Note: the PDK is modified. The flow below ran on IHP SG13G2 with a modified .lib file, in which the cells' delays, pin capacitances and power were randomly rescaled. The results are therefore not those of the original IHP SG13G2. The other PDK files (.lef, .gds, wire RC) are unchanged.

## config.mk

```make
export PLATFORM = ihp-sg13g2
export DESIGN_NAME = descrambler_block_ctrl_flat
export DESIGN_NICKNAME = d
export VERILOG_FILES = /design/src/rtl/descr_pkg.sv /design/src/rtl/descrambler_block_ctrl_if.sv /design/src/rtl/descr_sym_counter.sv /design/src/rtl/descrambler_block_ctrl.sv /design/src/flat_wrapper.sv
export SDC_FILE = /design/constraint.sdc
export NUM_CORES = 1
export LEC_CHECK = 0
export ABC_AREA = 1
export BUFFER_PORTS_ARGS = -buffer_cell sg13g2_buf_2
export CAP_MARGIN = 5
export CORE_MARGIN = 22
export CORE_UTILIZATION = 55
export DETAILED_ROUTE_END_ITERATION = 16
export LIB_FILES = /design/modified/sg13g2_stdcell_typ_1p20V_25C.lib
export MAX_ROUTING_LAYER = Metal4
export PLACE_DENSITY = 0.83
export SYNTH_ARGS = -nofsm -noshare
export SYNTH_HDL_FRONTEND = slang
export SYNTH_SLANG_ARGS = --single-unit
```

## constraint.sdc

```tcl
create_clock -name clk -period 2.36 [get_ports clk]
set_clock_uncertainty 0.15 [all_clocks]
set_input_delay 0.236 -clock clk [delete_from_list [all_inputs] [get_ports clk]]
set_output_delay 0.236 -clock clk [all_outputs]
set_load 0.05 [all_outputs]
```

## src/rtl/descr_pkg.sv

```systemverilog
// Shared constants, enums and helpers for the 128b/130b receive block sequencer.
package descr_pkg;

    localparam int         BLK_SYMS    = 16;
    localparam logic [7:0] SYM_EIEOS   = 8'h00;
    localparam logic [7:0] SYM_SKP     = 8'hAA;
    localparam logic [7:0] SYM_SKP_END = 8'hE1;

    localparam logic [1:0] HDR_DATA = 2'b10;
    localparam logic [1:0] HDR_OS   = 2'b01;

    typedef enum logic [1:0] {
        BT_DATA  = 2'd0,
        BT_OS    = 2'd1,
        BT_SKP   = 2'd2,
        BT_EIEOS = 2'd3
    } blk_type_e;

    typedef enum logic {
        ST_HUNT  = 1'b0,
        ST_BLOCK = 1'b1
    } state_e;

    function automatic logic width_ok(input logic [5:0] w);
        return (w == 6'd8) || (w == 6'd16) || (w == 6'd32);
    endfunction

    // LFSR width select follows the beat width; unsupported widths fall back to 8b
    function automatic logic [1:0] width_to_sel(input logic [5:0] w);
        case (w)
            6'd16:   return 2'd1;
            6'd32:   return 2'd2;
            default: return 2'd0;
        endcase
    endfunction

    function automatic logic [2:0] width_to_bytes(input logic [5:0] w);
        case (w)
            6'd8:    return 3'd1;
            6'd16:   return 3'd2;
            6'd32:   return 3'd4;
            default: return 3'd0;
        endcase
    endfunction

    function automatic blk_type_e classify(input logic [1:0] hdr, input logic [7:0] sym0);
        if (hdr == HDR_DATA)       return BT_DATA;
        else if (sym0 == SYM_EIEOS) return BT_EIEOS;
        else if (sym0 == SYM_SKP)   return BT_SKP;
        else                        return BT_OS;
    endfunction

endpackage

```

## src/rtl/descrambler_block_ctrl_if.sv

```systemverilog
// PIPE RX beat in, descrambler control out. errCnt exists only when
// DESCR_ERR_CNT_EN is defined.
interface descrambler_block_ctrl_if;
    logic        PIPEDataValid;
    logic        PIPEStartBlock;
    logic [1:0]  PIPESyncHeader;
    logic [5:0]  PIPEWIDTH;
    logic [31:0] PIPEData;

    logic        patternReset;
    logic [3:0]  advance;
    logic [3:0]  bypass;
    logic [1:0]  lfsrSel;
    logic [1:0]  blockType;
    logic        syncErr;
    logic        locked;
`ifdef DESCR_ERR_CNT_EN
    logic [7:0]  errCnt;
`endif

    modport master (
        output PIPEDataValid, PIPEStartBlock, PIPESyncHeader, PIPEWIDTH, PIPEData,
        input  patternReset, advance, bypass, lfsrSel, blockType, syncErr, locked
`ifdef DESCR_ERR_CNT_EN
        , input errCnt
`endif
    );

    modport slave (
        input  PIPEDataValid, PIPEStartBlock, PIPESyncHeader, PIPEWIDTH, PIPEData,
        output patternReset, advance, bypass, lfsrSel, blockType, syncErr, locked
`ifdef DESCR_ERR_CNT_EN
        , output errCnt
`endif
    );
endinterface

```

## src/rtl/descr_sym_counter.sv

```systemverilog
// Symbol position within the current 128b block, block-end (wrap) detection
// including the shortened SKP block, and early/missing start-of-block detection.
module descr_sym_counter
    import descr_pkg::*;
(
    input  logic       clk,
    input  logic       reset,
    input  logic       i_clear,
    input  logic       i_en,
    input  logic       i_start,
    input  logic [2:0] i_bpb,
    input  logic       i_skpHit,
    input  logic [1:0] i_skpPos,
    output logic       o_wrap,
    output logic       o_early,
    output logic       o_missed
);
    localparam logic [4:0] END_FULL = 5'(BLK_SYMS);

    logic [3:0] r_symCnt;
    logic [4:0] r_endAt;
    logic [4:0] w_base;
    logic [4:0] w_endAt;
    logic [4:0] w_sum;

    // A start beat always sits at symbol 0; the first SKP_END pulls the block end to 3 symbols past it
    always_comb begin
        w_base  = i_start ? '0 : {1'b0, r_symCnt};
        w_endAt = i_start ? END_FULL : r_endAt;
        if (i_skpHit && (i_start || r_endAt == END_FULL))
            w_endAt = w_base + {3'b000, i_skpPos} + 5'd4;
        w_sum = w_base + {2'b00, i_bpb};
    end

    assign o_wrap   = w_sum >= w_endAt;
    assign o_early  = i_start && (r_symCnt != 4'd0);
    assign o_missed = !i_start && (r_symCnt == 4'd0);

    // Advance position on accepted beats; a completed block returns to symbol 0
    always_ff @(posedge clk or posedge reset) begin
        if (reset) begin
            r_symCnt <= '0;
            r_endAt  <= END_FULL;
        end else if (i_clear) begin
            r_symCnt <= '0;
            r_endAt  <= END_FULL;
        end else if (i_en) begin
            if (o_wrap) begin
                r_symCnt <= '0;
                r_endAt  <= END_FULL;
            end else begin
                r_symCnt <= w_sum[3:0];
                r_endAt  <= w_endAt;
            end
        end
    end
endmodule

```

## src/rtl/descrambler_block_ctrl.sv

```systemverilog
// Receive-side 128b/130b block sequencer, one per lane. Tracks block alignment
// from PIPE start-block/sync-header, classifies blocks and drives the per-byte
// descrambler advance/bypass masks with zero latency.
// Optional: define DESCR_ERR_CNT_EN for a saturating syncErr counter (errCnt).
module descrambler_block_ctrl
    import descr_pkg::*;
(
    input  logic                    clk,
    input  logic                    reset,
    input  logic                    turnOff,
    descrambler_block_ctrl_if.slave bus
);
    state_e     r_state;
    blk_type_e  r_blkType;
    logic       r_locked;

    logic       w_idle, w_widthOk, w_beat, w_start, w_hdrLegal, w_badHdr;
    logic [2:0] w_bpb;
    logic [3:0] w_bmask;
    blk_type_e  w_curType, w_type;
    logic       w_wrap, w_early, w_missed, w_act, w_goHunt, w_syncErr;
    logic       w_skpHit;
    logic [1:0] w_skpPos;

    assign w_idle     = reset | turnOff;
    assign w_widthOk  = width_ok(bus.PIPEWIDTH);
    assign w_bpb      = width_to_bytes(bus.PIPEWIDTH);
    assign w_beat     = bus.PIPEDataValid & ~w_idle & w_widthOk;
    assign w_start    = bus.PIPEStartBlock;
    assign w_hdrLegal = (bus.PIPESyncHeader == HDR_DATA) || (bus.PIPESyncHeader == HDR_OS);
    assign w_badHdr   = w_start & ~w_hdrLegal;
    assign w_curType  = classify(bus.PIPESyncHeader, bus.PIPEData[7:0]);
    assign w_type     = w_start ? w_curType : r_blkType;

    // Bytes of the beat that carry symbols at the current width
    always_comb begin
        case (w_bpb)
            3'd1:    w_bmask = 4'b0001;
            3'd2:    w_bmask = 4'b0011;
            3'd4:    w_bmask = 4'b1111;
            default: w_bmask = 4'b0000;
        endcase
    end

    // Lowest-numbered SKP_END byte in an SKP block
    always_comb begin
        w_skpHit = 1'b0;
        w_skpPos = '0;
        for (int unsigned i = 0; i < 4; i++) begin
            if (!w_skpHit && w_bmask[i] && bus.PIPEData[8*i +: 8] == SYM_SKP_END) begin
                w_skpHit = 1'b1;
                w_skpPos = 2'(i);
            end
        end
        w_skpHit = w_skpHit & (w_type == BT_SKP);
    end

    assign w_act = (r_state == ST_HUNT) ? (w_beat & w_start & w_hdrLegal)
                                        : (w_beat & ~w_missed & ~w_badHdr);
    assign w_goHunt  = (r_state == ST_BLOCK) & w_beat & (w_missed | w_badHdr);
    assign w_syncErr = (bus.PIPEDataValid & ~w_idle & ~w_widthOk)
                     | ((r_state == ST_BLOCK) & w_beat & (w_missed | w_badHdr | w_early));

    descr_sym_counter u_cnt (
        .clk      (clk),
        .reset    (reset),
        .i_clear  (w_goHunt | turnOff),
        .i_en     (w_act),
        .i_start  (w_start),
        .i_bpb    (w_bpb),
        .i_skpHit (w_skpHit),
        .i_skpPos (w_skpPos),
        .o_wrap   (w_wrap),
        .o_early  (w_early),
        .o_missed (w_missed)
    );

    // Alignment FSM: hunt for a legal start, hold block type, lock after a clean block
    always_ff @(posedge clk or posedge reset) begin
        if (reset) begin
            r_state   <= ST_HUNT;
            r_blkType <= BT_DATA;
            r_locked  <= 1'b0;
        end else if (turnOff || w_goHunt) begin
            r_state  <= ST_HUNT;
            r_locked <= 1'b0;
        end else if (w_act) begin
            r_state <= ST_BLOCK;
            if (w_start)
                r_blkType <= w_curType;
            if (w_wrap)
                r_locked <= 1'b1;
        end
    end

    // Per-byte descrambler masks for the current beat
    always_comb begin
        bus.advance = '0;
        bus.bypass  = '1;
        if (w_act) begin
            case (w_type)
                BT_DATA: begin
                    bus.advance = w_bmask;
                    bus.bypass  = ~w_bmask;
                end
                BT_OS: begin
                    bus.advance = w_bmask;
                    bus.bypass  = ~w_bmask | {3'b000, w_start};
                end
                default: ;
            endcase
        end
    end

    assign bus.patternReset = w_act & w_wrap & (w_type == BT_EIEOS) & ~w_syncErr;
    assign bus.syncErr      = w_syncErr;
    assign bus.lfsrSel      = w_idle ? 2'd0 : width_to_sel(bus.PIPEWIDTH);
    assign bus.blockType    = w_idle ? BT_DATA : ((w_act & w_start) ? w_curType : r_blkType);
    assign bus.locked       = r_locked & ~w_idle;

`ifdef DESCR_ERR_CNT_EN
    logic [7:0] r_errCnt;

    // Saturating count of syncErr pulses since reset
    always_ff @(posedge clk or posedge reset) begin
        if (reset)
            r_errCnt <= '0;
        else if (w_syncErr && r_errCnt != '1)
            r_errCnt <= r_errCnt + 8'd1;
    end

    assign bus.errCnt = r_errCnt;
`endif
endmodule

```

## src/flat_wrapper.sv

```systemverilog
// flat-port wrapper written by rule: the top's interface ports become plain ports
module descrambler_block_ctrl_flat import descr_pkg::*;
  (clk, reset, turnOff, bus_PIPEDataValid, bus_PIPEStartBlock, bus_PIPESyncHeader, bus_PIPEWIDTH, bus_PIPEData, bus_patternReset, bus_advance, bus_bypass, bus_lfsrSel, bus_blockType, bus_syncErr, bus_locked);
  descrambler_block_ctrl_if bus_i ();
  input  logic clk;
  input  logic reset;
  input  logic turnOff;
  input wire logic [$bits(bus_i.PIPEDataValid)-1:0] bus_PIPEDataValid;
  input wire logic [$bits(bus_i.PIPEStartBlock)-1:0] bus_PIPEStartBlock;
  input wire logic [$bits(bus_i.PIPESyncHeader)-1:0] bus_PIPESyncHeader;
  input wire logic [$bits(bus_i.PIPEWIDTH)-1:0] bus_PIPEWIDTH;
  input wire logic [$bits(bus_i.PIPEData)-1:0] bus_PIPEData;
  output wire logic [$bits(bus_i.patternReset)-1:0] bus_patternReset;
  output wire logic [$bits(bus_i.advance)-1:0] bus_advance;
  output wire logic [$bits(bus_i.bypass)-1:0] bus_bypass;
  output wire logic [$bits(bus_i.lfsrSel)-1:0] bus_lfsrSel;
  output wire logic [$bits(bus_i.blockType)-1:0] bus_blockType;
  output wire logic [$bits(bus_i.syncErr)-1:0] bus_syncErr;
  output wire logic [$bits(bus_i.locked)-1:0] bus_locked;
  assign bus_i.PIPEDataValid = bus_PIPEDataValid;
  assign bus_i.PIPEStartBlock = bus_PIPEStartBlock;
  assign bus_i.PIPESyncHeader = bus_PIPESyncHeader;
  assign bus_i.PIPEWIDTH = bus_PIPEWIDTH;
  assign bus_i.PIPEData = bus_PIPEData;
  assign bus_patternReset = bus_i.patternReset;
  assign bus_advance = bus_i.advance;
  assign bus_bypass = bus_i.bypass;
  assign bus_lfsrSel = bus_i.lfsrSel;
  assign bus_blockType = bus_i.blockType;
  assign bus_syncErr = bus_i.syncErr;
  assign bus_locked = bus_i.locked;
  descrambler_block_ctrl u_core (.clk(clk), .reset(reset), .turnOff(turnOff), .bus(bus_i));
endmodule
```

## ihp-sg13g2_excerpts/config.mk

```make
# From ihp-sg13g2/config.mk (excerpt)
# A value set with ?= is a default, which the design's own settings replace.
export DONT_USE_CELLS += \
sg13g2_lgcp_1 \
sg13g2_sighold \
sg13g2_slgcp_1 \
sg13g2_dfrbp_2
export MIN_ROUTING_LAYER    ?= Metal2
export MAX_ROUTING_LAYER    ?= Metal5
```

## ihp-sg13g2_excerpts/tech.lef

```lef
# From ihp-sg13g2/lef/sg13g2_tech.lef (excerpt)
LAYER Metal1
  TYPE ROUTING ;
  DIRECTION HORIZONTAL ;
  PITCH 0.42 ;
  WIDTH 0.16 ;
END Metal1
LAYER Metal2
  TYPE ROUTING ;
  DIRECTION VERTICAL ;
  PITCH 0.48 ;
  WIDTH 0.20 ;
END Metal2
LAYER Metal3
  TYPE ROUTING ;
  DIRECTION HORIZONTAL ;
  PITCH 0.42 ;
  WIDTH 0.20 ;
END Metal3
LAYER Metal4
  TYPE ROUTING ;
  DIRECTION VERTICAL ;
  PITCH 0.48 ;
  WIDTH 0.20 ;
END Metal4
LAYER Metal5
  TYPE ROUTING ;
  DIRECTION HORIZONTAL ;
  PITCH 0.42 ;
  WIDTH 0.20 ;
END Metal5
# From ihp-sg13g2/lef/sg13g2_stdcell.lef (excerpt)
SITE CoreSite
  CLASS CORE ;
  SIZE 0.48 BY 3.78 ;
END CoreSite
```

## ihp-sg13g2_excerpts/setRC.tcl

```tcl
# From ihp-sg13g2/setRC.tcl (excerpt)
# kohm/um and pF/um, for estimates until the routed wires are extracted.
set_layer_rc -layer Metal2 -resistance 2.53519E-03 -capacitance 1.69121E-04
set_layer_rc -layer Metal3 -resistance 1.54329E-03 -capacitance 1.82832E-04
set_layer_rc -layer Metal4 -resistance 6.31424E-04 -capacitance 1.66454E-04
set_layer_rc -layer Metal5 -resistance 6.84051E-04 -capacitance 8.57431E-05
set_wire_rc -signal -resistance 2.07259E-03 -capacitance 1.73072E-04
set_wire_rc -clock -resistance 2.48603E-03 -capacitance 1.44812E-04
```

## ihp-sg13g2_excerpts/modified/cells.lib

```liberty
/* modified .lib: these are not the original PDK's values */
/* An excerpt, not the whole library; the values are the modified ones that the flow read. Cells:
   for some kinds of gate, the type with the most total area after synthesis of run 1. It also
   covers part of the worst setup path after layout of run 1. Some of that path's arcs have their
   delay table, with only the index points near the path's slews and loads. The other tables are
   samples, cut to their first index points. Everything else is left out. */
/* /design/modified/sg13g2_stdcell_typ_1p20V_25C.lib (modified) */
library (sg13g2_stdcell_typ_1p20V_25C) {
  delay_model : table_lookup;
  capacitive_load_unit (1,pf);
  leakage_power_unit : "1pW";
  time_unit : "1ns";
  voltage_unit : "1V";
  nom_voltage : 1.2;
  power_lut_template (POWER_7x7ds1) {
    variable_1 : input_transition_time;
    variable_2 : total_output_net_capacitance;
  }
  lu_table_template (TIMING_DELAY_7x7ds1) {
    variable_1 : input_net_transition;
    variable_2 : total_output_net_capacitance;
  }
  power_lut_template (passive_POWER_7x1ds1) {
    variable_1 : input_transition_time;
  }
  cell (sg13g2_a21oi_1) {
    area : 9.072;
    cell_leakage_power : 108.753;
    pin (Y) {
      direction : "output";
      function : "!((A1*A2)+B1)";
      max_capacitance : 0.3;
      timing () {
        related_pin : "A1";
        timing_sense : negative_unate;
        timing_type : combinational;
        cell_rise (TIMING_DELAY_7x7ds1) {
          index_1 ("0.0186, 0.0966, 0.174");
          index_2 ("0.001, 0.0234, 0.039");
          values ( \
            "0.0548849, 0.209083, 0.314421", \
            "0.0849979, 0.24706, 0.352894", \
            "0.101482, 0.278989, 0.38617" \
          );
        }
      }
    }
    pin (A1) {
      direction : "input";
      capacitance : 0.0029235;
    }
    pin (A2) {
      direction : "input";
      capacitance : 0.00295801;
    }
    pin (B1) {
      direction : "input";
      capacitance : 0.00279194;
    }
  }
  cell (sg13g2_and3_1) {
    area : 12.7008;
    cell_leakage_power : 199.46;
    pin (X) {
      direction : "output";
      function : "(A*B*C)";
      max_capacitance : 0.3;
      timing () {
        related_pin : "A";
        timing_sense : positive_unate;
        timing_type : combinational;
        cell_rise (TIMING_DELAY_7x7ds1) {
          index_1 ("0.0966, 0.174");
          index_2 ("0.001, 0.0234");
          values ( \
            "0.110747, 0.180014", \
            "0.131813, 0.202477" \
          );
        }
      }
    }
    pin (A) {
      direction : "input";
      capacitance : 0.00164822;
    }
    pin (B) {
      direction : "input";
      capacitance : 0.00163437;
    }
    pin (C) {
      direction : "input";
      capacitance : 0.00163961;
    }
  }
  cell (sg13g2_buf_1) {
    area : 7.2576;
    cell_leakage_power : 124.658;
    pin (X) {
      direction : "output";
      function : "A";
      max_capacitance : 0.3;
    }
    pin (A) {
      direction : "input";
      capacitance : 0.00176544;
    }
  }
  cell (sg13g2_buf_2) {
    area : 9.072;
    pin (X) {
      direction : "output";
      function : "A";
      max_capacitance : 0.6;
      timing () {
        related_pin : "A";
        timing_sense : positive_unate;
        timing_type : combinational;
        cell_rise (TIMING_DELAY_7x7ds1) {
          index_1 ("0.0186, 0.0966, 0.174");
          index_2 ("0.0468, 0.078");
          values ( \
            "0.148918, 0.200561", \
            "0.194373, 0.245959", \
            "0.224706, 0.276371" \
          );
        }
      }
    }
    pin (A) {
      direction : "input";
      capacitance : 0.00204302;
    }
  }
  cell (sg13g2_dfrbpq_1) {
    area : 48.9888;
    cell_leakage_power : 673.881;
    pin (Q) {
      direction : "output";
      function : "IQ";
      max_capacitance : 0.3;
      timing () {
        related_pin : "CLK";
        timing_sense : non_unate;
        timing_type : rising_edge;
        cell_rise (TIMING_DELAY_7x7ds1) {
          index_1 ("0.0186, 0.0966");
          index_2 ("0.001, 0.0234, 0.039");
          values ( \
            "0.157875, 0.223772, 0.267521", \
            "0.195822, 0.262299, 0.306165" \
          );
        }
      }
    }
    pin (CLK) {
      direction : "input";
      capacitance : 0.00229883;
      internal_power () {
        rise_power (passive_POWER_7x1ds1) {
          index_1 ("0.0186, 0.0966, 0.174");
          values ( \
            "0.0131457, 0.012686, 0.0127174" \
          );
        }
      }
    }
    pin (D) {
      direction : "input";
      capacitance : 0.00117828;
    }
    pin (RESET_B) {
      direction : "input";
      capacitance : 0.00422193;
    }
    ff (IQ,IQN) {
      clear : "RESET_B'";
      clocked_on : "CLK";
      next_state : "D";
    }
  }
  cell (sg13g2_inv_1) {
    area : 5.4432;
    cell_leakage_power : 52.9227;
    pin (Y) {
      direction : "output";
      function : "!(A)";
      max_capacitance : 0.3;
      internal_power () {
        related_pin : "A";
        rise_power (POWER_7x7ds1) {
          index_1 ("0.0186, 0.0966, 0.174");
          index_2 ("0.001, 0.0234");
          values ( \
            "0.00208017, 0.00267497", \
            "0.00207955, 0.00234386", \
            "0.00233092, 0.00226756" \
          );
        }
      }
    }
    pin (A) {
      direction : "input";
      capacitance : 0.00189252;
    }
  }
  cell (sg13g2_inv_2) {
    area : 7.2576;
    pin (Y) {
      direction : "output";
      function : "!(A)";
      max_capacitance : 0.6;
      timing () {
        related_pin : "A";
        timing_sense : negative_unate;
        timing_type : combinational;
        cell_rise (TIMING_DELAY_7x7ds1) {
          index_1 ("0.0186, 0.0966, 0.174");
          index_2 ("0.001, 0.0468");
          values ( \
            "0.0198488, 0.0935753", \
            "0.0373665, 0.140655", \
            "0.0458724, 0.177717" \
          );
        }
      }
    }
    pin (A) {
      direction : "input";
      capacitance : 0.00374542;
    }
  }
  cell (sg13g2_nand2_1) {
    area : 7.2576;
    cell_leakage_power : 68.2463;
    pin (Y) {
      direction : "output";
      function : "!(A*B)";
      max_capacitance : 0.3;
    }
    pin (A) {
      direction : "input";
      capacitance : 0.00216445;
    }
    pin (B) {
      direction : "input";
      capacitance : 0.00223359;
    }
  }
  cell (sg13g2_nand2_2) {
    area : 10.8864;
    pin (Y) {
      direction : "output";
      function : "!(A*B)";
      max_capacitance : 0.6;
      timing () {
        related_pin : "A";
        timing_sense : negative_unate;
        timing_type : combinational;
        cell_fall (TIMING_DELAY_7x7ds1) {
          index_1 ("0.0186, 0.0966");
          index_2 ("0.001, 0.0468, 0.078");
          values ( \
            "0.0383074, 0.177312, 0.269079", \
            "0.0671566, 0.234441, 0.327324" \
          );
        }
      }
    }
    pin (A) {
      direction : "input";
      capacitance : 0.00419372;
    }
    pin (B) {
      direction : "input";
      capacitance : 0.00428485;
    }
  }
  cell (sg13g2_nor2_1) {
    area : 7.2576;
    cell_leakage_power : 69.6557;
    pin (Y) {
      direction : "output";
      function : "!(A+B)";
      max_capacitance : 0.3;
      internal_power () {
        related_pin : "B";
        rise_power (POWER_7x7ds1) {
          index_1 ("0.0186, 0.0966");
          index_2 ("0.001, 0.0234");
          values ( \
            "0.0037573, 0.00446007", \
            "0.00361699, 0.00403401" \
          );
        }
      }
    }
    pin (A) {
      direction : "input";
      capacitance : 0.00197644;
    }
    pin (B) {
      direction : "input";
      capacitance : 0.00189739;
    }
  }
  cell (sg13g2_nor2_2) {
    area : 10.8864;
    pin (Y) {
      direction : "output";
      function : "!(A+B)";
      max_capacitance : 0.3;
      timing () {
        related_pin : "A";
        timing_sense : negative_unate;
        timing_type : combinational;
        cell_fall (TIMING_DELAY_7x7ds1) {
          index_1 ("0.0966, 0.174");
          index_2 ("0.001, 0.0234");
          values ( \
            "0.043512, 0.0818497", \
            "0.0561491, 0.106611" \
          );
        }
      }
    }
    pin (A) {
      direction : "input";
      capacitance : 0.00377216;
    }
    pin (B) {
      direction : "input";
      capacitance : 0.00364281;
    }
  }
  cell (sg13g2_o21ai_1) {
    area : 9.072;
    cell_leakage_power : 84.8488;
    pin (Y) {
      direction : "output";
      function : "!((A1+A2)*B1)";
      max_capacitance : 0.3;
      timing () {
        related_pin : "A1";
        timing_sense : negative_unate;
        timing_type : combinational;
        cell_rise (TIMING_DELAY_7x7ds1) {
          index_1 ("0.0186, 0.0966, 0.174");
          index_2 ("0.001, 0.0234, 0.039");
          values ( \
            "0.098257, 0.328732, 0.486546", \
            "0.140162, 0.376367, 0.534598", \
            "0.167409, 0.417135, 0.575945" \
          );
        }
      }
    }
    pin (A1) {
      direction : "input";
      capacitance : 0.00252866;
    }
    pin (A2) {
      direction : "input";
      capacitance : 0.00250545;
    }
    pin (B1) {
      direction : "input";
      capacitance : 0.00240722;
    }
  }
  cell (sg13g2_xnor2_1) {
    area : 14.5152;
    cell_leakage_power : 247.354;
    pin (Y) {
      direction : "output";
      function : "!(A^B)";
      max_capacitance : 0.3;
      timing () {
        related_pin : "A";
        timing_sense : non_unate;
        timing_type : combinational;
        cell_rise (TIMING_DELAY_7x7ds1) {
          index_1 ("0.0186, 0.0966");
          index_2 ("0.001, 0.0234");
          values ( \
            "0.0750666, 0.257253", \
            "0.113074, 0.301645" \
          );
        }
      }
    }
    pin (A) {
      direction : "input";
      capacitance : 0.00371038;
    }
    pin (B) {
      direction : "input";
      capacitance : 0.00335828;
    }
  }
}
```

The following results are with the modified .lib, not the original.
# Cells and area after synthesis of run 1, for the excerpt's cell types
[synth_cell_usage]
columns = ["cell", "n", "total_area_um2"]
rows = [
  ["dfrbpq_1", 13, 636.9],
  ["nor2_1", 67, 486.3],
  ["inv_1", 50, 272.2],
  ["nand2_1", 24, 174.2],
  ["nor2_2", 14, 152.4],
  ["inv_2", 14, 101.6],
  ["xnor2_1", 4, 58.1],
  ["nand2_2", 4, 43.5],
  ["a21oi_1", 4, 36.3],
  ["buf_1", 4, 29.0],
  ["o21ai_1", 2, 18.1],
  ["and3_1", 1, 12.7],
  ["types not in the excerpt (14)", 89, 1030.5],
  ["total", 290, 3051.8],
]

# Slew, load and delay along the final worst setup path of run 1
# Extracted parasitics: loads include the wires, and delays are computed at the effective capacitance, not at the whole load.
[layout_path_start]
path_kind = "in2out"
port_arrival_ns = 0.2360
[layout_arcs]
columns = ["cell", "arc", "edges", "input_wire_delay_ns", "input_transition_ns", "fanout", "load_pF", "arc_delay_ns", "out_arrival_ns"]
rows = [
  ["buf_2", "A to X", "fall to fall", 0.0000, 0.0001, 1, 0.0044, 0.0672, 0.3032],
  ["nor2_2", "A to Y", "fall to rise", 0.0000, 0.0233, 1, 0.0050, 0.0471, 0.3503],
  ["nand2_2", "A to Y", "rise to fall", 0.0000, 0.0344, 3, 0.0150, 0.0884, 0.4388],
  ["nor2_2", "A to Y", "fall to rise", 0.0002, 0.0784, 5, 0.0203, 0.1064, 0.5453],
  ["nand2_1", "A to Y", "rise to fall", 0.0002, 0.0903, 1, 0.0044, 0.0936, 0.6390],
  ["nor2_2", "B to Y", "fall to rise", 0.0000, 0.0670, 1, 0.0052, 0.0517, 0.6908],
  ["nor2_2", "B to Y", "rise to fall", 0.0001, 0.0429, 3, 0.0100, 0.0350, 0.7259],
  ["nor3_2", "B to Y", "fall to rise", 0.0001, 0.0292, 4, 0.0179, 0.1278, 0.8538],
  ["nor2_2", "A to Y", "rise to fall", 0.0002, 0.1270, 2, 0.0080, 0.0620, 0.9160],
  ["inv_2", "A to Y", "fall to rise", 0.0001, 0.0382, 1, 0.0052, 0.0318, 0.9478],
  ["nor2_2", "B to Y", "rise to fall", 0.0000, 0.0239, 4, 0.0149, 0.0347, 0.9825],
  ["nor4_1", "D to Y", "fall to rise", 0.0003, 0.0291, 1, 0.0060, 0.1195, 1.1023],
  ["nor3_2", "B to Y", "rise to fall", 0.0001, 0.1401, 2, 0.0062, 0.0633, 1.1657],
  ["nor2_1", "B to Y", "fall to rise", 0.0001, 0.0392, 2, 0.0056, 0.0615, 1.2272],
  ["nor2b_1", "A to Y", "rise to fall", 0.0000, 0.0580, 1, 0.0046, 0.0381, 1.2653],
  ["nor3_2", "C to Y", "fall to rise", 0.0000, 0.0263, 1, 0.0056, 0.0620, 1.3274],
  ["nor2b_2", "A to Y", "rise to fall", 0.0000, 0.0635, 2, 0.0075, 0.0367, 1.3641],
  ["nor2b_2", "A to Y", "fall to rise", 0.0000, 0.0259, 8, 0.0337, 0.1161, 1.4802],
  ["and3_1", "A to X", "rise to rise", 0.0006, 0.1355, 1, 0.0039, 0.1303, 1.6111],
  ["buf_2", "A to X", "rise to rise", 0.0000, 0.0341, 1, 0.0538, 0.1689, 1.7800],
]
[layout_capture]
arrival_time_ns = 1.7810
t_required_ns = 1.9740
path_slack_ns = 0.1930

The following results are with the modified .lib, not the original.
==> impl_metrics.env, run 1 <==
export IMPL_grt_first_pass_wirelength_um=9907
export IMPL_n_taps=0
export IMPL_synth_seq_cells=13
export IMPL_drc_errors=0
export IMPL_design_internal_power_uw=502.2
export IMPL_gr_usage_all_layers=0.08507
export IMPL_final_max_slew_viol_count=0
export IMPL_timing_final_crit_share=0.9182
export IMPL_outcome="finished clean"
export IMPL_grt_overflow_total=0
export IMPL_power_combinational_fraction=0.142
export IMPL_via_count=1767
export IMPL_io_buffer_count=59
export IMPL_detailroute_wirelength_metal3_um=2940
export IMPL_detailed_place_area_mm2=0.003556
export IMPL_pleak_uw=0.1009
export IMPL_n_fill_cell=304
export IMPL_die_area_mm2=0.01404
export IMPL_dp_hpwl_um=5628
export IMPL_sequential_cell_area_um2=636.9
export IMPL_critical_path_startpoint_type="primary input"
export IMPL_cp_data_required_time_ns=1.97
export IMPL_antenna_found_initial=0
export IMPL_cts_max_path_buffers=2
export IMPL_numCtsBuffers=3
export IMPL_place_gp_congestion=0.7150
export IMPL_post_cts_setup_buffers=0
export IMPL_layout_cells_most_common_list="sg13g2_nor2_1, sg13g2_buf_2, sg13g2_inv_1, sg13g2_nand2_1, sg13g2_nor2b_1"
export IMPL_finalHoldWorstSlack_ns=0.1340
export IMPL_antenna_left=0
export IMPL_worst_path_max_fanout=8
export IMPL_synthesis_instances=290
export IMPL_drt_first_pass_iters=4
export IMPL_cts_root_buffer="sg13g2_buf_4"
export IMPL_average_size_of_a_mapped_cell_um2=10.52
export IMPL_fin_cells=352
export IMPL_power_switching_uw=64.84
export IMPL_drt_initial_drc_count=57
export IMPL_fin_nets=398
export IMPL_tightest_slew_ns=0.2427
export IMPL_rsz0062_at_grt="false"
export IMPL_multi_input_area_mm2=0.001963
export IMPL_tritoncts_num_sinks=13
export IMPL_clock_fmax_mhz=461.5
export IMPL_layout_drive_gt1_share=0.3722
export IMPL_pwr_cell_area_mw_per_mm2=157.2
export IMPL_die_height_um=118.5
export IMPL_flow_area_growth_from_synthesis_pct=18.25
export IMPL_drv_fanout=0
export IMPL_finalSetupViolations=0
export IMPL_largest_net_degree_at_the_start_of_global_routing=9
export IMPL_first_global_vias=1784
export IMPL_hold_path_class="flip-flop to flip-flop"
export IMPL_coreArea_mm2=0.005343
export IMPL_sequentialPowerShare=0.630
export IMPL_die_width_um=118.5
export IMPL_cts_tree="built"
export IMPL_slew_headroom=0.9032
export IMPL_post_synth_cell_types=26
export IMPL_net_count_after_synthesis=335
export IMPL_cap_violations=0
export IMPL_setup_tns_ns=0
export IMPL_yosysSeqAreaShare=0.2087
export IMPL_timing_hold_violations_final=0
export IMPL_worstSkewPairLatency_ns=0.20
export IMPL_finalCriticalPeriod_ns=2.167
export IMPL_synth_area_mm2=0.003052
export IMPL_peak_vdd_ir_uv=2326
export IMPL_ys_warn_count=1
export IMPL_cts_htree_levels=1
export IMPL_crit_type="primary input to output port"
export IMPL_antennaDiodeCount=0
export IMPL_post_cts_resized=0
export IMPL_data_arrival_time_of_the_critical_path_ns=1.78
export IMPL_placementRows=19
export IMPL_post_layout_instance_area_mm2=0.003609
export IMPL_pin_count=60
export IMPL_holdBufCountCts=0
export IMPL_numPlacedInstances=348
export IMPL_layout_cells_most_common="sg13g2_nor2_1"
export IMPL_clock_power_frac=0.228
export IMPL_netSwitchingFraction=0.1143
export IMPL_wl_metal4_um=153
export IMPL_route_layer_metal2_wl_um=3118
export IMPL_clkTransAtPathRegs_ns=0.05
export IMPL_end_kind="output port"
export IMPL_initial_utilization=0.5711
export IMPL_route_final_wire_length_um=6212
export IMPL_via_per_inst=5.020
export IMPL_detail_route_wl_per_cell_um=17.65
worst max-delay path, cell delays in order:
cell and delay [ns]:
sg13g2_buf_2 0.07, sg13g2_nor2_2 0.05, sg13g2_nand2_2 0.09, sg13g2_nor2_2 0.11
sg13g2_nand2_1 0.09, sg13g2_nor2_2 0.05, sg13g2_nor2_2 0.04, sg13g2_nor3_2 0.13
sg13g2_nor2_2 0.06, sg13g2_inv_2 0.03, sg13g2_nor2_2 0.03, sg13g2_nor4_1 0.12
sg13g2_nor3_2 0.06, sg13g2_nor2_1 0.06, sg13g2_nor2b_1 0.04, sg13g2_nor3_2 0.06
sg13g2_nor2b_2 0.04, sg13g2_nor2b_2 0.12, sg13g2_and3_1 0.13, sg13g2_buf_2 0.17
cell type report:
class / count / area share
inverter: 64 / 0.1041
multi-input combinational: 206 / 0.5440
clock buffer: 4 / 0.01458
timing repair buffer: 65 / 0.1609
sequential: 13 / 0.1765
logic make-up after synthesis:
| group | after synthesis | share of synthesized area |
|---|---|---|
| AND/OR/NAND/NOR | 193 | 0.5922 |
| buffers and inverters | 71 | 0.1492 |
| flip-flops | 13 | 0.2087 |
| AO/OA/AOI/OAI | 8 | 0.02615 |
| XOR/XNOR | 5 | 0.02378 |
stage by stage:
step	util	total power [µW]	setup WS, ns
floorplan	-	398.8	0.07568
global placement	0.6655	441.1	0.2215
detailed placement	0.6655	442.8	0.1840
CTS	0.6754	569.2	0.1807
global route	0.6754	583.1	0.04046
finish	0.6754	567.2	0.1930
cells in the mapped netlist, drive strengths merged:
cell    count  area [µm²]
nor4        4       54.43
dfrbpq     13       636.9
buf         7       81.65
inv        64       373.8
xor2        1       14.52
and3        1       12.70
nand2      28       217.7
a22oi       1       10.85
xnor2       4       58.06
nand2b      1       9.072
nand3       1       9.072
and2        1       9.072
o21ai       2       18.14
nor2b      39       411.9
a21oi       5       50.80
nor2       81       638.7
nor3       37       444.5
path summary, 6_finish.rpt:
path / slack (ns) / depth (start not counted) / to / startpoint
max: 0.19 / 20 / bus_patternReset / bus_PIPEWIDTH[0]
min in group asynchronous: 0.24 / 2 / u_core.u_cnt.r_endAt[0]$_DFFE_PP0P_ / reset
max reg2reg: 0.59 / 15 / u_core.u_cnt.r_endAt[4]$_DFFE_PP1P_ / u_core.u_cnt.r_symCnt[0]$_DFFE_PP0P_
min reg2reg: 0.13 / 2 / u_core.r_locked$_DFFE_PP0P_ / u_core.r_locked$_DFFE_PP0P_
min: 0.13 / 2 / u_core.r_locked$_DFFE_PP0P_ / u_core.r_locked$_DFFE_PP0P_
max in group asynchronous: 1.55 / 3 / u_core.u_cnt.r_endAt[1]$_DFFE_PP0P_ / reset
metal layers:
| layer | track usage | share of wire | vias to the layer above |
|---|---|---|---|
| Metal2 | 0.1472 | 0.50 | 749 |
| Metal5 | - | 0 | - |
| Metal1 | - | - | 994 |
| Metal3 | 0.1010 | 0.47 | 24 |
| Metal4 | 0.001704 | 0.025 | 0 |
registers in the layout, summed over array words and instances, names as in the netlist:
signal and count:
u_core.u_cnt.r_endAt 5, u_core.r_state 1, u_core.r_locked 1, u_core.r_blkType 2, u_core.u_cnt.r_symCnt 4
power groups by stage:
stage          sequential [µW]  combinational [µW]  clock (µW)
6_report                   357                80.5         130
5_1_grt                    357                88.4         138
4_1_cts                    357                80.8         131
3_5_place_dp               362                80.6           0
3_3_place_gp               362                79.0           0
2_1_floorplan              362                36.8           0
Note: power is estimated with default switching activity, not from simulation.
==> run 2, diff against run 1 <==
Settings changed: REMOVE_ABC_BUFFERS set to 1, SETUP_SLACK_MARGIN set to 0.3.
The following results are with the modified .lib, not the original.
==> run 2 against run 1 <==
Against the previous run:
- first-iteration DRC count up 72%
- combinational power increased by 6.0%
- count of clock-buffer cells in the layout stayed put
- setup slack better by 0.14 ns
- sequential share of layout area decreased by 0.94 points
- power rose by 0.47%
- via count up 0.79%
- flip-flop and latch count unchanged
- core utilization rose by 3.8 points
- maximum frequency up 6.7%
- hold slack barely moved
- critical endpoint unchanged
- largest cell class unchanged
==> impl_metrics.env, run 2 (synthesis gave the netlist of run 1 again) <==
export IMPL_data_arrival_time_of_the_critical_path_ns=1.65
export IMPL_via_count=1781
export IMPL_crit_type="primary input to output port"
export IMPL_reg2reg_depth=17
export IMPL_timing_hold_violations_final=0
export IMPL_first_global_vias=1722
export IMPL_clkTransAtPathRegs_ns=0.05
export IMPL_peak_vdd_ir_uv=1888
export IMPL_critical_path_reg2reg_startpoint="u_core.u_cnt.r_symCnt[1]$_DFFE_PP0P_"
export IMPL_flow_area_growth_from_synthesis_pct=24.91
export IMPL_power_switching_uw=63.44
export IMPL_gr_usage_all_layers=0.08303
export IMPL_fin_nets=409
export IMPL_antenna_found_initial=0
export IMPL_use_metal2=0.1574
export IMPL_grt_first_pass_wirelength_um=9705
export IMPL_antennaDiodeCount=0
export IMPL_die_width_um=118.5
export IMPL_metal4_grt_util=0
export IMPL_worst_path_max_fanout=5
export IMPL_slew_headroom=0.9173
export IMPL_drt_first_pass_iters=4
export IMPL_clock_fmax_mhz=492.3
export IMPL_placementRows=19
export IMPL_timing_reg2reg_setup_slack_ns=0.58
export IMPL_largest_registers="u_core.u_cnt.r_endAt (5), u_core.u_cnt.r_symCnt (4), u_core.r_blkType (2)"
export IMPL_pin_count=60
export IMPL_drv_fanout=0
export IMPL_multi_input_area_mm2=0.002041
export IMPL_fin_util=0.7134
export IMPL_critPathLaunch="bus_PIPEWIDTH[0]"
export IMPL_count_of_cells_along_the_worst_hold_path=2
export IMPL_outcome="finished clean"
export IMPL_dp_hpwl_um=5457
export IMPL_grt_busiest_layer="Metal2"
export IMPL_grt_overflow_total=0
export IMPL_timing_critical_path_to="bus_patternReset"
export IMPL_cts_htree_levels=1
export IMPL_n_taps=0
export IMPL_rr_endpoint="u_core.u_cnt.r_endAt[2]$_DFFE_PP0P_"
export IMPL_route_final_wire_length_um=6291
export IMPL_cts_max_path_buffers=2
export IMPL_via_per_inst=4.906
export IMPL_pleak_uw=0.09643
export IMPL_end_kind="output port"
export IMPL_design_internal_power_uw=506.3
export IMPL_sequentialPowerShare=0.627
export IMPL_finalCriticalPeriod_ns=2.031
export IMPL_cap_violations=0
export IMPL_tightest_slew_ns=0.2074
export IMPL_cts_root_buffer="sg13g2_buf_4"
export IMPL_detail_route_wl_per_cell_um=17.33
export IMPL_sequential_cell_area_um2=636.9
export IMPL_numCtsBuffers=3
export IMPL_die_area_mm2=0.01404
export IMPL_layout_cells_most_common_list="sg13g2_buf_2, sg13g2_nor2_1, sg13g2_inv_1, sg13g2_nor2_2, sg13g2_nand2_1"
export IMPL_largest_register="u_core.u_cnt.r_endAt"
export IMPL_finalSetupViolations=0
export IMPL_pwr_cell_area_mw_per_mm2=149.5
export IMPL_n_fill_cell=286
export IMPL_initial_utilization=0.5711
export IMPL_layout_drive_gt1_share=0.4077
export IMPL_hold_path_class="flip-flop to flip-flop"
export IMPL_number_of_flip_flops_in_the_largest_register=5
export IMPL_drt_initial_drc_count=98
export IMPL_clock_power_frac=0.223
export IMPL_cts_tree="built"
export IMPL_io_buffer_count=59
export IMPL_grt_metal3_usage=0.08951
export IMPL_drc_errors=0
export IMPL_coreArea_mm2=0.005343
export IMPL_setup_tns_ns=0
export IMPL_place_gp_congestion=0.7260
export IMPL_antenna_left=0
export IMPL_tritoncts_num_sinks=13
export IMPL_die_height_um=118.5
export IMPL_netSwitchingFraction=0.1113
export IMPL_final_max_slew_viol_count=0
export IMPL_critical_path_startpoint_type="primary input"
export IMPL_worstSkewPairLatency_ns=0.20
export IMPL_cp_data_required_time_ns=1.97
export IMPL_largest_net_degree_at_the_start_of_global_routing=9
export IMPL_timing_final_crit_share=0.8607
export IMPL_rsz0062_at_grt="true"
export IMPL_layout_cells_most_common="sg13g2_buf_2"
export IMPL_power_combinational_fraction=0.150
[run 2: repair_timing]
action,CTS,global route
hold buffers,0,0
setup buffers,1,9
pin swaps,1,9
endpoints found under the setup margin,1,10
gates resized for setup,2,23
[run 2: how the worst min path moves through the flow]
stage | from | to | slack (ns)
2_1_floorplan | u_core.r_locked$_DFFE_PP0P_ | u_core.r_locked$_DFFE_PP0P_ | 0.11
3_3_place_gp | u_core.r_locked$_DFFE_PP0P_ | u_core.r_locked$_DFFE_PP0P_ | 0.12
3_5_place_dp | u_core.r_locked$_DFFE_PP0P_ | u_core.r_locked$_DFFE_PP0P_ | 0.13
4_1_cts | u_core.r_locked$_DFFE_PP0P_ | u_core.r_locked$_DFFE_PP0P_ | 0.14
5_1_grt | u_core.r_locked$_DFFE_PP0P_ | u_core.r_locked$_DFFE_PP0P_ | 0.16
6_report | u_core.r_locked$_DFFE_PP0P_ | u_core.r_locked$_DFFE_PP0P_ | 0.13
[run 2: cell type report]
type	instances	share of cell area
Multi-Input combinational cell	206	0.5355
Timing Repair Buffer	76	0.1852
Sequential cell	13	0.1671
Inverter	64	0.09852
Clock buffer	4	0.01380
[run 2: critical path, stage by stage]
cell	delay [ns]
sg13g2_buf_8	0.07
sg13g2_nor2_2	0.05
sg13g2_nand2_2	0.08
sg13g2_nor2_2	0.12
sg13g2_nor2_2	0.08
sg13g2_nor2_2	0.06
sg13g2_nor2_2	0.04
sg13g2_nor2_2	0.07
sg13g2_nor3_2	0.05
sg13g2_nor2_2	0.06
sg13g2_inv_2	0.03
sg13g2_nor2_2	0.08
sg13g2_nor3_1	0.05
sg13g2_nor2_2	0.06
sg13g2_nor2_2	0.03
sg13g2_nor2_1	0.05
sg13g2_nor2_2	0.04
sg13g2_nor3_2	0.07
sg13g2_nor2b_2	0.04
sg13g2_nor2b_2	0.06
sg13g2_and3_1	0.13
sg13g2_buf_8	0.11
[run 2: power groups by stage]
stage | Combinational [µW] | Clock, µW | Sequential [µW]
2_1_floorplan | 32.9 | 0 | 362
3_3_place_gp | 79.5 | 0 | 362
3_5_place_dp | 80.6 | 0 | 362
4_1_cts | 81.1 | 130 | 357
5_1_grt | 93.2 | 135 | 357
6_report | 85.3 | 127 | 357
[run 2: metrics by stage]
stage | cell area (µm²) | power (µW) | setup WS (ns) | hold slack [ns] | instances
6_report | 3812 | 569.8 | 0.3289 | 0.1345 | 363
5_1_grt | 3812 | 585.5 | 0.1967 | 0.1571 | 363
4_1_cts | 3632 | 568.1 | 0.3110 | 0.1389 | 354
3_5_place_dp | 3558 | 442.9 | 0.2550 | 0.1267 | 349
3_3_place_gp | 3558 | 441.8 | 0.2522 | 0.1199 | 349
2_1_floorplan | 2970 | 394.9 | -0.6403 | 0.1055 | 283
[run 2: layer usage]
metal / up-vias / wire length [µm]
Metal3: 26 / 2744
Metal2: 739 / 3393
Metal5: - / 0
Metal1: 1016 / -
Metal4: 0 / 154
==> run 3, diff against run 2 <==
--- a/constraint.sdc
+++ b/constraint.sdc
@@ -4,2 +4,2 @@
 set_output_delay 0.236 -clock clk [all_outputs]
-set_load 0.05 [all_outputs]
+set_load 0.01 [all_outputs]
The following results are with the modified .lib, not the original.
==> run 3 against run 2 <==
Against the previous run:
- global-route usage is 0.83 points higher
- setup slack got worse by 0.0018 ns
- final area down 1.3%
- die area is the same
- maximum frequency barely moved
- core utilization decreased by 0.92 points
- critical path type unchanged
- non-clock buffer count decreased by 3
- first-iteration DRC count fell by 3.1%
- register-to-register slack worse by 0.11 ns
==> impl_metrics.env, run 3 (synthesis gave the netlist of run 1 again) <==
export IMPL_worst_path_max_fanout=7
export IMPL_drc_errors=0
export IMPL_finalCriticalPeriod_ns=2.033
export IMPL_pleak_uw=0.09983
export IMPL_via_per_inst=5.142
export IMPL_tightest_slew_ns=0.2155
export IMPL_end_kind="output port"
export IMPL_gr_usage_all_layers=0.09131
export IMPL_crit_type="primary input to output port"
export IMPL_io_buffer_count=59
export IMPL_timing_hold_violations_final=0
export IMPL_drt_first_pass_iters=4
export IMPL_finalSetupViolations=0
export IMPL_die_area_mm2=0.01404
export IMPL_count_of_cells_along_the_worst_hold_path=2
export IMPL_timing_reg2reg_setup_slack_ns=0.47
export IMPL_layout_drive_gt1_share=0.4056
export IMPL_antenna_left=0
export IMPL_critical_path_startpoint_type="primary input"
export IMPL_slew_headroom=0.9141
export IMPL_cap_violations=0
export IMPL_coreArea_mm2=0.005343
export IMPL_flow_area_growth_from_synthesis_pct=23.31
export IMPL_peak_vdd_ir_uv=2135
export IMPL_n_taps=0
export IMPL_cp_data_required_time_ns=1.97
export IMPL_rr_endpoint="u_core.u_cnt.r_endAt[2]$_DFFE_PP0P_"
export IMPL_dp_hpwl_um=5856
export IMPL_via_count=1851
export IMPL_die_width_um=118.5
export IMPL_grt_overflow_total=0
export IMPL_placementRows=19
export IMPL_data_arrival_time_of_the_critical_path_ns=1.65
export IMPL_drv_fanout=0
export IMPL_clkTransAtPathRegs_ns=0.05
export IMPL_worst_path_largest_cell_delay_ns=0.21
export IMPL_rsz0062_at_grt="true"
export IMPL_critical_path_reg2reg_startpoint="u_core.u_cnt.r_symCnt[2]$_DFFE_PP0P_"
export IMPL_hold_path_endpoint="u_core.r_locked$_DFFE_PP0P_"
export IMPL_cp_slowest_cell="sg13g2_xor2_1"
export IMPL_first_global_vias=1814
export IMPL_fin_nets=406
export IMPL_worstSkewPairLatency_ns=0.20
export IMPL_cts_tree="built"
export IMPL_clock_fmax_mhz=491.9
export IMPL_setup_tns_ns=0
export IMPL_layout_cells_most_common="sg13g2_nor2_1"
export IMPL_detailed_place_area_mm2=0.003549
export IMPL_final_max_slew_viol_count=0
export IMPL_die_height_um=118.5
export IMPL_reg2reg_depth=14
export IMPL_critPathTopFamily="simple AND/OR/NAND/NOR gates"
export IMPL_outcome="finished clean"
export IMPL_largest_register="u_core.u_cnt.r_endAt"
export IMPL_pwr_cell_area_mw_per_mm2=151.6
export IMPL_cp_depth=13
export IMPL_drt_initial_drc_count=95
export IMPL_min_delay_startpoint="u_core.r_locked$_DFFE_PP0P_"
export IMPL_critical_path_buf_inv_count=3
export IMPL_critPathMostFrequentCell="sg13g2_nor2b_2"
export IMPL_route_final_wire_length_um=6817
export IMPL_timing_final_crit_share=0.8614
export IMPL_antenna_found_initial=0
export IMPL_cts_htree_levels=1
export IMPL_n_fill_cell=271
export IMPL_largest_registers="u_core.u_cnt.r_endAt (5), u_core.u_cnt.r_symCnt (4), u_core.r_blkType (2)"
export IMPL_tritoncts_num_sinks=13
export IMPL_grt_first_pass_wirelength_um=10480
export IMPL_largest_net_degree_at_the_start_of_global_routing=9
export IMPL_initial_utilization=0.5711
export IMPL_antennaDiodeCount=0
export IMPL_post_layout_instance_area_mm2=0.003763
export IMPL_hold_path_class="flip-flop to flip-flop"
export IMPL_cts_root_buffer="sg13g2_buf_4"
export IMPL_detail_route_wl_per_cell_um=18.94
export IMPL_pin_count=60
export IMPL_place_gp_congestion=0.7267
export IMPL_timing_critical_path_cells="buf_2 -> buf_1 -> nor2b_2 -> xor2_1 -> nor2b_2 -> a21oi_2 -> xnor2_1 -> nor2b_2 -> nor3_2 -> nor2b_2 -> nor2b_2 -> and3_1 -> buf_8"
export IMPL_number_of_flip_flops_in_the_largest_register=5
export IMPL_cts_max_path_buffers=2
export IMPL_layout_cells_most_common_list="sg13g2_nor2_1, sg13g2_buf_2, sg13g2_inv_1, sg13g2_nand2_1, sg13g2_nor2b_2"
export IMPL_numCtsBuffers=3
[run 3: cell types whose count changed in the layout (fill, tap and decap cells not counted), sizes merged]
| cell | delta |
|---|---|
| buf | -3 |
[run 3: worst max-delay path by stage]
stage	from	slack, ns	to
finish	bus_PIPEStartBlock	0.33	bus_patternReset
global route	bus_PIPEWIDTH[0]	0.24	bus_patternReset
CTS	bus_PIPEWIDTH[2]	0.31	bus_patternReset
detailed placement	bus_PIPEWIDTH[0]	0.30	u_core.u_cnt.r_endAt[0]$_DFFE_PP0P_
global placement	bus_PIPEWIDTH[0]	0.34	u_core.u_cnt.r_symCnt[3]$_DFFE_PP0P_
floorplan	bus_PIPEWIDTH[0]	0.58	bus_patternReset
[run 3: power by group]
group / internal [µW] / total (µW) / switching [µW]
registers: 356 / 357 / 0.615
clock network: 93.0 / 134 / 40.5
logic: 53.8 / 80.0 / 26.2
[run 3: area by class of cell]
class | instances | area [µm²] | share of cell area
Multi-Input combinational cell | 206 | 2047 | 0.5439
Timing Repair Buffer | 73 | 653.2 | 0.1736
Sequential cell | 13 | 636.9 | 0.1692
Inverter | 64 | 373.8 | 0.09932
Clock buffer | 4 | 52.62 | 0.01398
[run 3: per-stage QoR]
step | hold slack [ns] | total power [µW] | utilization | setup slack [ns] | cells
final | 0.1399 | 570.4 | 0.7042 | 0.3270 | 360
after global routing | 0.1708 | 586.1 | 0.7042 | 0.2428 | 360
after CTS | 0.1411 | 569.0 | 0.6740 | 0.3122 | 352
after detailed placement | 0.1260 | 440.2 | 0.6642 | 0.3022 | 348
after global placement | 0.1218 | 439.1 | 0.6642 | 0.3434 | 348
after floorplan | 0.1055 | 392.8 | - | 0.5795 | 283
[run 3: worst reg2reg max path, delay by kind of cell (launching register included)]
family                    cells  stage delay, ns
and+or+nand+nor               8            0.67
xor gates and xnor gates      2            0.38
DFF                           1            0.21
AOI/OAI and AO/OA             1            0.05
buffers and inverters         3            0.32
[run 3: routing by layer]
metal / track usage / routed length, µm / vias to the layer above
Metal3: 0.09923 / 2996 / 53
Metal2: 0.1693 / 3492 / 787
Metal1: - / - / 1011
Metal4: 0.002726 / 328 / 0
Metal5: - / 0 / -
[run 3: timing repair]
action / 4_1_cts / 5_1_grt
endpoints found under the setup margin: 0 / 3
gates resized for setup: 0 / 19
hold buffers: 0 / 0
setup buffers: 0 / 8
